--- src/rtl/binary_to_bcd_display_feeder.sv ---
// Serial double-dabble binary-to-BCD converter feeding a segmented display driver.
// Optional macro SATURATE_EN: overflowing values show all nines instead of "E" digits.
module binary_to_bcd_display_feeder #(
   parameter int number_of_nybbles = 4,
   parameter int input_width       = 14
) (
   input  logic                           clock,
   input  logic                           reset,
   input  logic [input_width-1:0]         in_value,
   input  logic [number_of_nybbles-1:0]   in_dp,
   input  logic                           in_valid,
   output logic                           in_ready,
   output logic [number_of_nybbles*4-1:0] data,
   output logic [number_of_nybbles-1:0]   dp,
   output logic                           data_valid,
   output logic                           overflow
);

   localparam int bcd_width   = number_of_nybbles * 4;
   localparam int count_width = $clog2(input_width + 1);

   function automatic logic [63:0] max_display_value();
      logic [63:0] v;
      v = 64'd1;
      for (int i = 0; i < number_of_nybbles; i++) v = v * 64'd10;
      return v - 64'd1;
   endfunction

   localparam logic [63:0]            max_value  = max_display_value();
   localparam logic [count_width-1:0] last_count = count_width'(input_width);

   function automatic logic [bcd_width-1:0] add3_digits(input logic [bcd_width-1:0] bcd);
      logic [bcd_width-1:0] r;
      r = bcd;
      for (int i = 0; i < number_of_nybbles; i++) begin
         if (r[i*4 +: 4] >= 4'd5) r[i*4 +: 4] = r[i*4 +: 4] + 4'd3;
      end
      return r;
   endfunction

   function automatic logic [bcd_width-1:0] overflow_digits();
`ifdef SATURATE_EN
      return {number_of_nybbles{4'h9}};
`else
      return {number_of_nybbles{4'hE}};
`endif
   endfunction

   typedef enum logic [1:0] {IDLE, SHIFT, DONE} state_t;

   state_t                       state;
   state_t                       next_state;
   logic [count_width-1:0]       bit_count;
   logic [bcd_width-1:0]         bcd_reg;
   logic [bcd_width-1:0]         bcd_adj;
   logic [input_width-1:0]       src_reg;
   logic [number_of_nybbles-1:0] dp_cap;
   logic                         ovf_cap;
   logic                         accept;
   logic                         shift_en;
   logic                         finish;

   always_ff @(posedge clock) begin
      if (reset) state <= IDLE;
      else       state <= next_state;
   end

   // The SHIFT state spends one extra cycle observing the terminal count before DONE.
   always_comb begin
      next_state = state;
      in_ready   = 1'b0;
      accept     = 1'b0;
      shift_en   = 1'b0;
      finish     = 1'b0;
      case (state)
         IDLE: begin
            in_ready = !reset;
            if (in_valid && !reset) begin
               accept     = 1'b1;
               next_state = SHIFT;
            end
         end
         SHIFT: begin
            if (bit_count == last_count) next_state = DONE;
            else                         shift_en   = 1'b1;
         end
         DONE: begin
            finish     = 1'b1;
            next_state = IDLE;
         end
         default: next_state = IDLE;
      endcase
   end

   assign bcd_adj = add3_digits(bcd_reg);

   // The carry out of the top digit falls off the left end of the shift.
   always_ff @(posedge clock) begin
      if (reset) begin
         bit_count  <= '0;
         bcd_reg    <= '0;
         src_reg    <= '0;
         dp_cap     <= '0;
         ovf_cap    <= 1'b0;
         data       <= '0;
         dp         <= '0;
         data_valid <= 1'b0;
         overflow   <= 1'b0;
      end else begin
         data_valid <= 1'b0;
         if (accept) begin
            src_reg   <= in_value;
            bcd_reg   <= '0;
            bit_count <= '0;
            dp_cap    <= in_dp;
            ovf_cap   <= (64'(in_value) > max_value);
         end
         if (shift_en) begin
            {bcd_reg, src_reg} <= {bcd_adj[bcd_width-2:0], src_reg, 1'b0};
            bit_count          <= bit_count + count_width'(1);
         end
         if (finish) begin
            data       <= ovf_cap ? overflow_digits() : bcd_reg;
            dp         <= dp_cap;
            overflow   <= ovf_cap;
            data_valid <= 1'b1;
         end
      end
   end

endmodule

--- config.mk ---
export PLATFORM = ihp-sg13g2
export DESIGN_NAME = binary_to_bcd_display_feeder
export DESIGN_NICKNAME = d
export VERILOG_FILES = /design/src/rtl/binary_to_bcd_display_feeder.sv
export SDC_FILE = /design/constraint.sdc
export NUM_CORES = 1
export LEC_CHECK = 0
export CORE_MARGIN = 35
export CORE_UTILIZATION = 56
export CTS_CLUSTER_DIAMETER = 60
export CTS_CLUSTER_SIZE = 8
export DETAILED_ROUTE_END_ITERATION = 10
export DONT_BUFFER_PORTS = 1
export MAX_ROUTING_LAYER = Metal4
export PLACE_DENSITY = 0.89
export SLEW_MARGIN = 40
export SYNTH_ARGS = -nofsm -noshare
export SYNTH_HDL_FRONTEND = slang
export SYNTH_SLANG_ARGS = --single-unit
export TNS_END_PERCENT = 1
--- constraint.sdc ---
create_clock -name clock -period 0.85 [get_ports clock]
set_input_delay 0.17 -clock clock [delete_from_list [all_inputs] [get_ports clock]]
set_output_delay 0.17 -clock clock [all_outputs]
set_load 0.01 [all_outputs]
==> results.md, run 1 <==
- Initial antenna violation count: 0
- Total power: 6670 uW
- Dpl ws: -163 ps
- # DRC: 0
- Clock Latency Late Sink: 340 ps
- Initial Util: 57.9%
- Total CTS buffers: 17
- Reg2reg end: src_reg[3]$_SDFFE_PP0P_
- Number of global-route vias before repair: 2601
- Max Clk Rate: 1010 MHz
- Gr ovfl total: 0
- Vias/cell: 5.79
- Diode count: 0
- TritonCTS clock tree: done
- # rows: 26
- Dpl hpwl: about 7.9 mm
- Post-synth top area share: a little over half
- Cells after synthesis: 345
- Fin nets: 472
- Via count: 2606
- Synth unique cells: 28
- Hold Worst Slack: -104 ps
- Synth top area cells: dfrbpq_1 54%, a21oi_1 7.8%, nor3_1 6.3%, nand3_1 5.5%, nand2_1 3.7%
- Mapped Area: 5740 sq um
- Crit Path Class: reg2reg
- Die X-Extent: approximately 170 um
- CP arrival: 1190 ps
- Sequential fraction of the synthesis area: 53.8%
- PD cells: 967 nW/um^2
- Slowest stage delay, CP: between 150 and 200 ps
- Crit-path cells: nor2b_2 -> buf_1 -> a21oi_2 -> buf_4 -> a22oi_1 -> a21oi_1
- Io pins: between 40 and 50
- R2r setup slk: -140 ps
- Hold path startpoint: reset
- Final Max Slew Viols: 0
- Setup Skew: 10.3 ps
- Post-route setup slack: -136 ps
- CP Depth: 6
- Synth Area per Inst: 16.6 sq um
- Worst Max-Slew Pin Slew: 195 ps
- CP endpoint kind: register
- Synth-to-layout area growth: 20.2%
- DR pass1 iterations: 4
- Buffers added on ports: 0
- Crit. Startpoint: bit_count[3]$_SDFFE_PP0P_
- Placed cells: 423
- First-pass GRT wire length: 16.4 mm
- Number of DRC markers in iteration 0: roughly 110
- CTS Buffer Depth: 2
- Setup crit end: src_reg[3]$_SDFFE_PP0P_
- Final worst path period share: 116%
- Reg clk slew, reported paths: roughly 30 ps
- Crit path max-delay family: compound AO/OA/AOI/OAI gates
- Area after DPL: 6220 sq um
- RSZ-0062 raised after global routing: true
- Antenna Violating Nets Remaining: 0
- Worst min path class: in2reg
- Layout Cells excl Fill: 450
- Leakage: 0.229 uW
- Startpoint Class: register
- Slew HR: 92.2%
- Die area: 29300 sq um
- Share of cells above drive strength 1: between 10% and 20%
- Slowest cell on the critical path: dfrbpq_1
- Core area: 9910 sq um
- Area leader, netlist: dfrbpq_1
- Synthesis-stage register bit count: 63
- Synthesis Warnings: 1
- Tmin final: 986 ps
- Number of well taps: 0
- All-layer global routing usage: 6.89%
- Design Area, Final: 6900 sq um
- Final setup vio count: 40
- Routability cong.: 0.617
- Clk root buf: buf_4
- Max-fanout violation count: 1
- Worst path required time: 1050 ps
- Die height: 171 um
- Drt wl/cell: 23.7 um
- WP buf/inv: 2
- Htree depth: 4
- Failing checks: negative hold slack, max-fanout violations, negative setup slack
- Hold Crit Depth: 1
- R2R depth: 6
- Largest net degree at the start of global routing: 65
- Worst r2r src: bit_count[3]$_SDFFE_PP0P_
- Max Cap Viol: 0
- Clk sink count: 63
- Endpoints failing hold: 62
- Hold_buf cts: 6
- Worst-path fanout max: 8
- Status: finished, violations left
- Peak VDD IR: 11400 uV
- Final wirelength: 10.7 mm
- Final core occ: 69.6%
## cell usage in the layout, fill, tap and decap left out, types with 8 or more instances in the layout
master,netlist,layout
a21oi_1,49,44
nand3_1,35,35
buf_8,6,21
nor2_1,24,23
buf_1,15,18
dfrbpq_1,63,61
nor3_1,40,37
o21ai_1,19,19
a22oi_1,14,14
inv_1,10,11
buf_4,2,8
nand2_1,29,27
a21oi_2,5,10
tiehi,1,63
buf_2,5,18
## through the flow
stage | hold slack, ps | setup TNS [ps]
after floorplan | 269 | -1270
after global placement | 267 | -3350
after detailed placement | 264 | -5220
after CTS | -89.1 | -3890
after global routing | -84.8 | -6070
final | -104 | -3120
## cells in the mapped netlist
master / count
dfrbpq_1: 63
a21oi_1: 49
nor3_1: 40
nand3_1: 35
nand2_1: 29
nor2_1: 24
o21ai_1: 19
buf_1: 15
a22oi_1: 14
inv_1: 10
and2_1: 7
buf_8: 6
a21oi_2: 5
buf_2: 5
a221oi_1: 4
nand2b_1: 3
xnor2_1: 3
buf_4: 2
nor2b_1: 2
nor2b_2: 2
a21o_1: 1
buf_16: 1
nand2_2: 1
nand2b_2: 1
nor3_2: 1
nor4_1: 1
or2_1: 1
tiehi: 1
## metal layers
| layer | track usage (%) | wire length (um) |
|---|---|---|
| Metal2 | 12.9 | 5980 |
| Metal5 | - | 0 |
| Metal4 | 0.168 | 330 |
| Metal3 | 7.48 | 4360 |
## worst min path at each step
| stage | to | slack (ps) |
|---|---|---|
| floorplan | ovf_cap$_SDFFE_PP0P_ | 270 |
| global placement | data[0]$_SDFFE_PP0P_ | 270 |
| detailed placement | data[4]$_SDFFE_PP0P_ | 260 |
| CTS | data[4]$_SDFFE_PP0P_ | -90 |
| global route | data[4]$_SDFFE_PP0P_ | -80 |
| finish | src_reg[10]$_SDFFE_PP0P_ | -100 |
## logic make-up (layout without fill, tap and decap cells)
kind of cell              count (synthesis)  in the layout  synth area share [%]
AOI/OAI and AO/OA                        92             92                  15.9
DFF                                      63             63                  53.8
and+or+nand+nor                         147            147                  22.0
xor gates and xnor gates                  3              3                 0.759
buffers and inverters                    39             82                  7.40
other                                     1             63                 0.127
## power breakdown
| part | internal, uW | total (uW) | switching [uW] |
|---|---|---|---|
| clock | 1420 | 2210 | 789 |
| sequential | 4100 | 4140 | 42.1 |
| combinational | 137 | 316 | 179 |
| total | 5660 | 6670 | 1010 |
## cell type report
class / count / area, sq um
clock inverter: 1 / 5.44
sequential: 63 / 3090
multi-input combinational: 242 / 2290
fill: 458 / 3010
timing repair buffer: 54 / 611
tie: 63 / 457
inverter: 10 / 54.4
clock buffer: 17 / 392
## what timing repair did
| item | in CTS | in global routing |
|---|---|---|
| setup buffers | 2 | 1 |
| pin swaps | 6 | 11 |
| cloned | 0 | 0 |
| resized for setup | 17 | 18 |
| hold endpoints to repair | 63 | 61 |
| setup endpoints to repair | 62 | 62 |
Power figures use the tool's default switching activity.
==> inputs of run 2 (changes only) <==
==> constraint.sdc (replaced) <==
create_clock -name clock -period 0.85 [get_ports clock]
set_input_delay 0.085 -clock clock [delete_from_list [all_inputs] [get_ports clock]]
set_output_delay 0.085 -clock clock [all_outputs]
set_load 0.01 [all_outputs]
==> results.md, run 2 (synthesis gave the netlist of run 1 again) <==
- Crit Path Class: reg2reg
- Placed cells: 421
- Die height: 171 um
- Final setup vio count: 48
- Sw Share: approximately 16%
- Worst r2r src: state[0]$_SDFFE_PP0P_
- Fill count: slightly below 400
- First-pass GRT wire length: 17.8 mm
- Reg area: 3090 sq um
- R2R depth: 6
- Slew HR: 90.6%
- Total CTS buffers: 17
- Tmin final: between 900 and 1000 ps
- Aggregate negative setup slack: -3120 ps
- Io pins: 44
- Via count: ~2800
- RSZ-0062 raised after global routing: true
- PD cells: 965 nW/um^2
- Gr ovfl total: 0
- Endpoints failing hold: 62
- Slowest cell on the critical path: dfrbpq_2
- Seq pwr share: 58.9%
- Dpl hpwl: 8.11 mm
- Reg clk slew, reported paths: 30 ps
- Dpl ws: -136 ps
- Peak VDD IR: 13900 uV
- TritonCTS clock tree: done
- Initial antenna violation count: 0
- Vias/cell: roughly 5.8
- Clk root buf: buf_4
- Fin nets: 480
- Leakage: 0.222 uW
- CP arrival: 1190 ps
- Slowest stage delay, CP: 200 ps
- Number of DRC markers in iteration 0: ~230
- Area of the multi-input gates: 2260 sq um
- Htree depth: 4
- Final Max Slew Viols: 0
- Hold Crit Depth: 2
- Startpoint Class: register
- Failing checks: negative hold slack, max-fanout violations, negative setup slack
- Worst min path class: in2reg
- Psw: 1140 uW
- Internal Pwr Total: 5890 uW
- Worst path required time: around 1100 ps
- Hold endpoint: src_reg[9]$_SDFFE_PP0P_
- Die area: ~30000 sq um
- Clk sink count: 63
- R2r setup slk: -140 ps
- Worst-path fanout max: 8
- Crit-path cells: buf_1 -> nand2b_2 -> a21oi_2 -> buf_2 -> a22oi_1 -> a21oi_1
- Clock Latency Late Sink: 330 ps
- Largest net degree at the start of global routing: 65
- Diode count: 0
- Die X-Extent: around 170 um
- Final wirelength: 11.4 mm
- Clk pwr share: 35.4%
- Core area: slightly below 10000 sq um
- Commonest cells after routing, fill and taps aside: 63 x tiehi, 59 x dfrbpq_1, 49 x a21oi_1
- DR pass1 iterations: 4
- Crit path max-delay family: compound AO/OA/AOI/OAI gates
- Final worst path period share: 116%
- Synth-to-layout area growth: 27.1%
- Share of cells above drive strength 1: 14.6%
- Commonest non-fill, non-tap cell in the layout: tiehi
- Max-fanout violation count: 2
- Drt wl/cell: 24.1 um
- Max Clk Rate: 1010 MHz
- Hold Worst Slack: -77.4 ps
- Buffers added on ports: 0
- Initial Util: between 50 and 60%
- Worst Max-Slew Pin Slew: about 240 ps
- Status: finished, violations left
- Number of well taps: 0
- # DRC: 0
- Setup Skew: ~3.2 ps
- CP endpoint kind: register
- Hold path startpoint: in_value[9]
- CTS Buffer Depth: 2
- Post-route setup slack: -139 ps
- Reg2reg end: src_reg[3]$_SDFFE_PP0P_
- All-layer global routing usage: 7.47%
- # rows: 26
- WP buf/inv: 2
- Routability cong.: 0.620
- Number of global-route vias before repair: 2679
- Antenna Violating Nets Remaining: 0
- Max Cap Viol: 0
- Combinational share of power: 5.7%
- Layout Cells excl Fill: 472
-- run 2: cell type report --
class | count | area share (%)
clock inverter | 1 | 0.0746
inverter | 10 | 0.746
tie | 63 | 6.27
timing repair buffer | 62 | 12.7
multi-input combinational | 242 | 31.0
sequential | 63 | 42.4
clock buffer | 31 | 6.77
-- run 2: worst max-delay path by stage --
stage | startpoint | end | slack [ps] | cells after the start
after floorplan | bit_count[3]$_SDFFE_PP0P_ | src_reg[10]$_SDFFE_PP0P_ | -30 | 6
after global placement | state[1]$_SDFFE_PP0P_ | data[8]$_SDFFE_PP0P_ | -60 | 6
after detailed placement | bit_count[3]$_SDFFE_PP0P_ | src_reg[3]$_SDFFE_PP0P_ | -140 | 5
after CTS | state[0]$_SDFFE_PP0P_ | in_ready | -130 | 4
after global routing | state[0]$_SDFFE_PP0P_ | src_reg[3]$_SDFFE_PP0P_ | -200 | 6
final | state[0]$_SDFFE_PP0P_ | src_reg[3]$_SDFFE_PP0P_ | -140 | 6
-- run 2: stage by stage --
step / utilization [%] / total power [uW] / instance area, sq um
2_1_floorplan: - / 4410 / 6190
3_3_place_gp: 64.3 / 4460 / 6370
3_5_place_dp: 64.3 / 4470 / 6370
4_1_cts: 70.4 / 7000 / 6970
5_1_grt: 73.6 / 7280 / 7290
6_report: 73.6 / 7040 / 7290
-- run 2: power by group through the flow --
stage                     clock [uW]  combinational (uW)  sequential (uW)
final                           2490                 403             4140
after global routing            2700                 437             4140
after CTS                       2550                 310             4140
after detailed placement           0                 292             4180
after global placement             0                 280             4180
after floorplan                    0                 248             4170
-- run 2: repair_timing --
action | in CTS | in global routing
endpoints found under the hold margin | 63 | 63
setup endpoints to repair | 57 | 63
pin swaps | 3 | 4
setup buffers | 2 | 0
gates resized for setup | 9 | 10
hold buffers | 3 | 14
cloned | 0 | 0
-- run 2: routing by layer --
metal	vias to the layer above	wire, um	track usage, %
Metal2	1226	6520	14.5
Metal5	-	0	-
Metal3	87	4480	7.80
Metal4	0	382	0
Metal1	1437	-	-
==> inputs of run 3 (changes only) <==
--- a/config.mk
+++ b/config.mk
@@ -13,6 +13,8 @@
 export DONT_BUFFER_PORTS = 1
 export MAX_ROUTING_LAYER = Metal4
 export PLACE_DENSITY = 0.89
+export REMOVE_ABC_BUFFERS = 1
+export SKIP_CTS_REPAIR_TIMING = 1
 export SLEW_MARGIN = 40
 export SYNTH_ARGS = -nofsm -noshare
 export SYNTH_HDL_FRONTEND = slang
==> results.md, run 3 (synthesis gave the netlist of run 1 again) <==
- First-pass GRT wire length: 16.3 mm
- Crit Path Class: reg2out
- Initial antenna violation count: 0
- Sw Share: 15.5%
- Largest net degree at the start of global routing: 65
- Clock Latency Late Sink: 330 ps
- Number of global-route vias before repair: 2558
- Initial Util: 57.9%
- Crit-path cells: nor3_2 -> buf_1 -> buf_2
- Endpoints failing hold: 0
- Slew HR: ~92%
- Vias/cell: about 6.0
- Worst min path class: in2reg
- Via count: 2789
- Crit path max-delay family: buffers and inverters
- CP endpoint kind: output port
- PD cells: between 900 and 1000 nW/um^2
- TritonCTS clock tree: done
- Max-fanout violation count: 2
- Post-route setup slack: -155 ps
- Commonest cells after routing, fill and taps aside: 63 x tiehi, 61 x dfrbpq_1, 49 x a21oi_1
- Final worst path period share: 118%
- Seq pwr share: 61.6%
- Total power: 6730 uW
- Worst Max-Slew Pin Slew: about 210 ps
- Final Max Slew Viols: 0
- DR pass1 iterations: 4
- Diode count: 0
- Max Cap Viol: 0
- Fill count: 445
- # rows: 26
- WP buf/inv: 2
- Startpoint Class: register
- Hold Crit Depth: 3
- Buffers added on ports: 0
- Setup Skew: 3.06 ps
- Final setup vio count: 58
- Htree depth: 4
- Synth-to-layout area growth: 23.8%
- Share of cells above drive strength 1: 13.1%
- CP arrival: 920 ps
- Gr ovfl total: 0
- Slowest stage delay, CP: 200 ps
- Clk root buf: buf_4
- Dpl hpwl: between 7 and 8 mm
- Die height: 171 um
- Leakage: around 0.22 uW
- Die X-Extent: 171 um
- CP Depth: 3
- Reg clk slew, reported paths: 30 ps
- Failing checks: max-fanout violations, negative setup slack
- Number of DRC markers in iteration 0: roughly 180
- Layout Cells excl Fill: 466
- Routability cong.: 0.668
- Total CTS buffers: 17
- Status: finished, violations left
- Internal Pwr Total: 5690 uW
- Core area: around 10000 sq um
- Commonest non-fill, non-tap cell in the layout: tiehi
- Tmin final: 1010 ps
- Clk pwr share: 32.8%
- Placed cells: 423
- Clk sink count: 63
- RSZ-0062 raised after global routing: true
- Max Clk Rate: 995 MHz
- Psw: roughly 1000 uW
- R2R depth: 5
- Die area: 29300 sq um
- Worst-path fanout max: 4
- All-layer global routing usage: 6.81%
- Io pins: 44
- Combinational share of power: 5.7%
- CTS Buffer Depth: 2
- Slowest cell on the critical path: dfrbpq_2
- Worst path required time: 760 ps
- Final wirelength: 11.8 mm
- Fin nets: 488
- Drt wl/cell: roughly 25 um
- # DRC: 0
- Antenna Violating Nets Remaining: 0
- Peak VDD IR: 9500 uV
- Number of well taps: 0
[run 3: worst register-to-register path, stage by stage, from the launching register on]
cell and delay, ps:
dfrbpq_2 200, nor3_2 170, and2_1 200, buf_2 140
nand2_1 80, a21oi_1 80
[run 3: path summary, 6_finish.rpt]
kind	from	endpoint	slack (ps)
setup / recovery	state[1]$_SDFFE_PP0P_	in_ready	-160
hold reg to reg	dp_cap[1]$_SDFFE_PP0P_	dp[1]$_SDFFE_PP0P_	300
hold / removal	in_valid	ovf_cap$_SDFFE_PP0P_	20
setup reg to reg	state[1]$_SDFFE_PP0P_	src_reg[0]$_SDFFE_PP0P_	-140
[run 3: per-stage QoR]
stage	area (sq um)	worst slack [ps]	hold slack, ps	utilization (%)	setup TNS, ps
after global routing	7100	-208	4.21	71.6	-8020
after floorplan	5820	-278	135	-	-10760
after global placement	6240	-75.7	170	62.9	-2920
final	7100	-155	17.7	71.6	-4680
after CTS	6630	-153	-175	67.0	-6190
after detailed placement	6240	-146	171	62.9	-5490
[run 3: power by group through the flow]
stage / sequential [uW] / combinational [uW] / clock, uW
after floorplan: 4170 / 153 / 0
after global placement: 4180 / 242 / 0
after detailed placement: 4180 / 251 / 0
after CTS: 4140 / 253 / 2240
after global routing: 4150 / 416 / 2360
final: 4150 / 382 / 2200
[run 3: routing by layer]
metal	global-route usage [%]	share of wire, %	up-vias	routed length, um
Metal5	-	0	-	0
Metal3	7.93	42	116	4920
Metal4	0.122	6.0	0	708
Metal1	-	-	1445	-
Metal2	12.1	52	1228	6190
[run 3: layout make-up]
type                            count  area, sq um  share of cell area, %
Clock buffer                       17          392                   5.52
Clock inverter                      1         5.44                 0.0767
Inverter                           10         54.4                  0.767
Timing Repair Buffer               70          858                   12.1
Tie cell                           63          457                   6.44
Sequential cell                    63         3090                   43.5
Multi-Input combinational cell    242         2240                   31.6
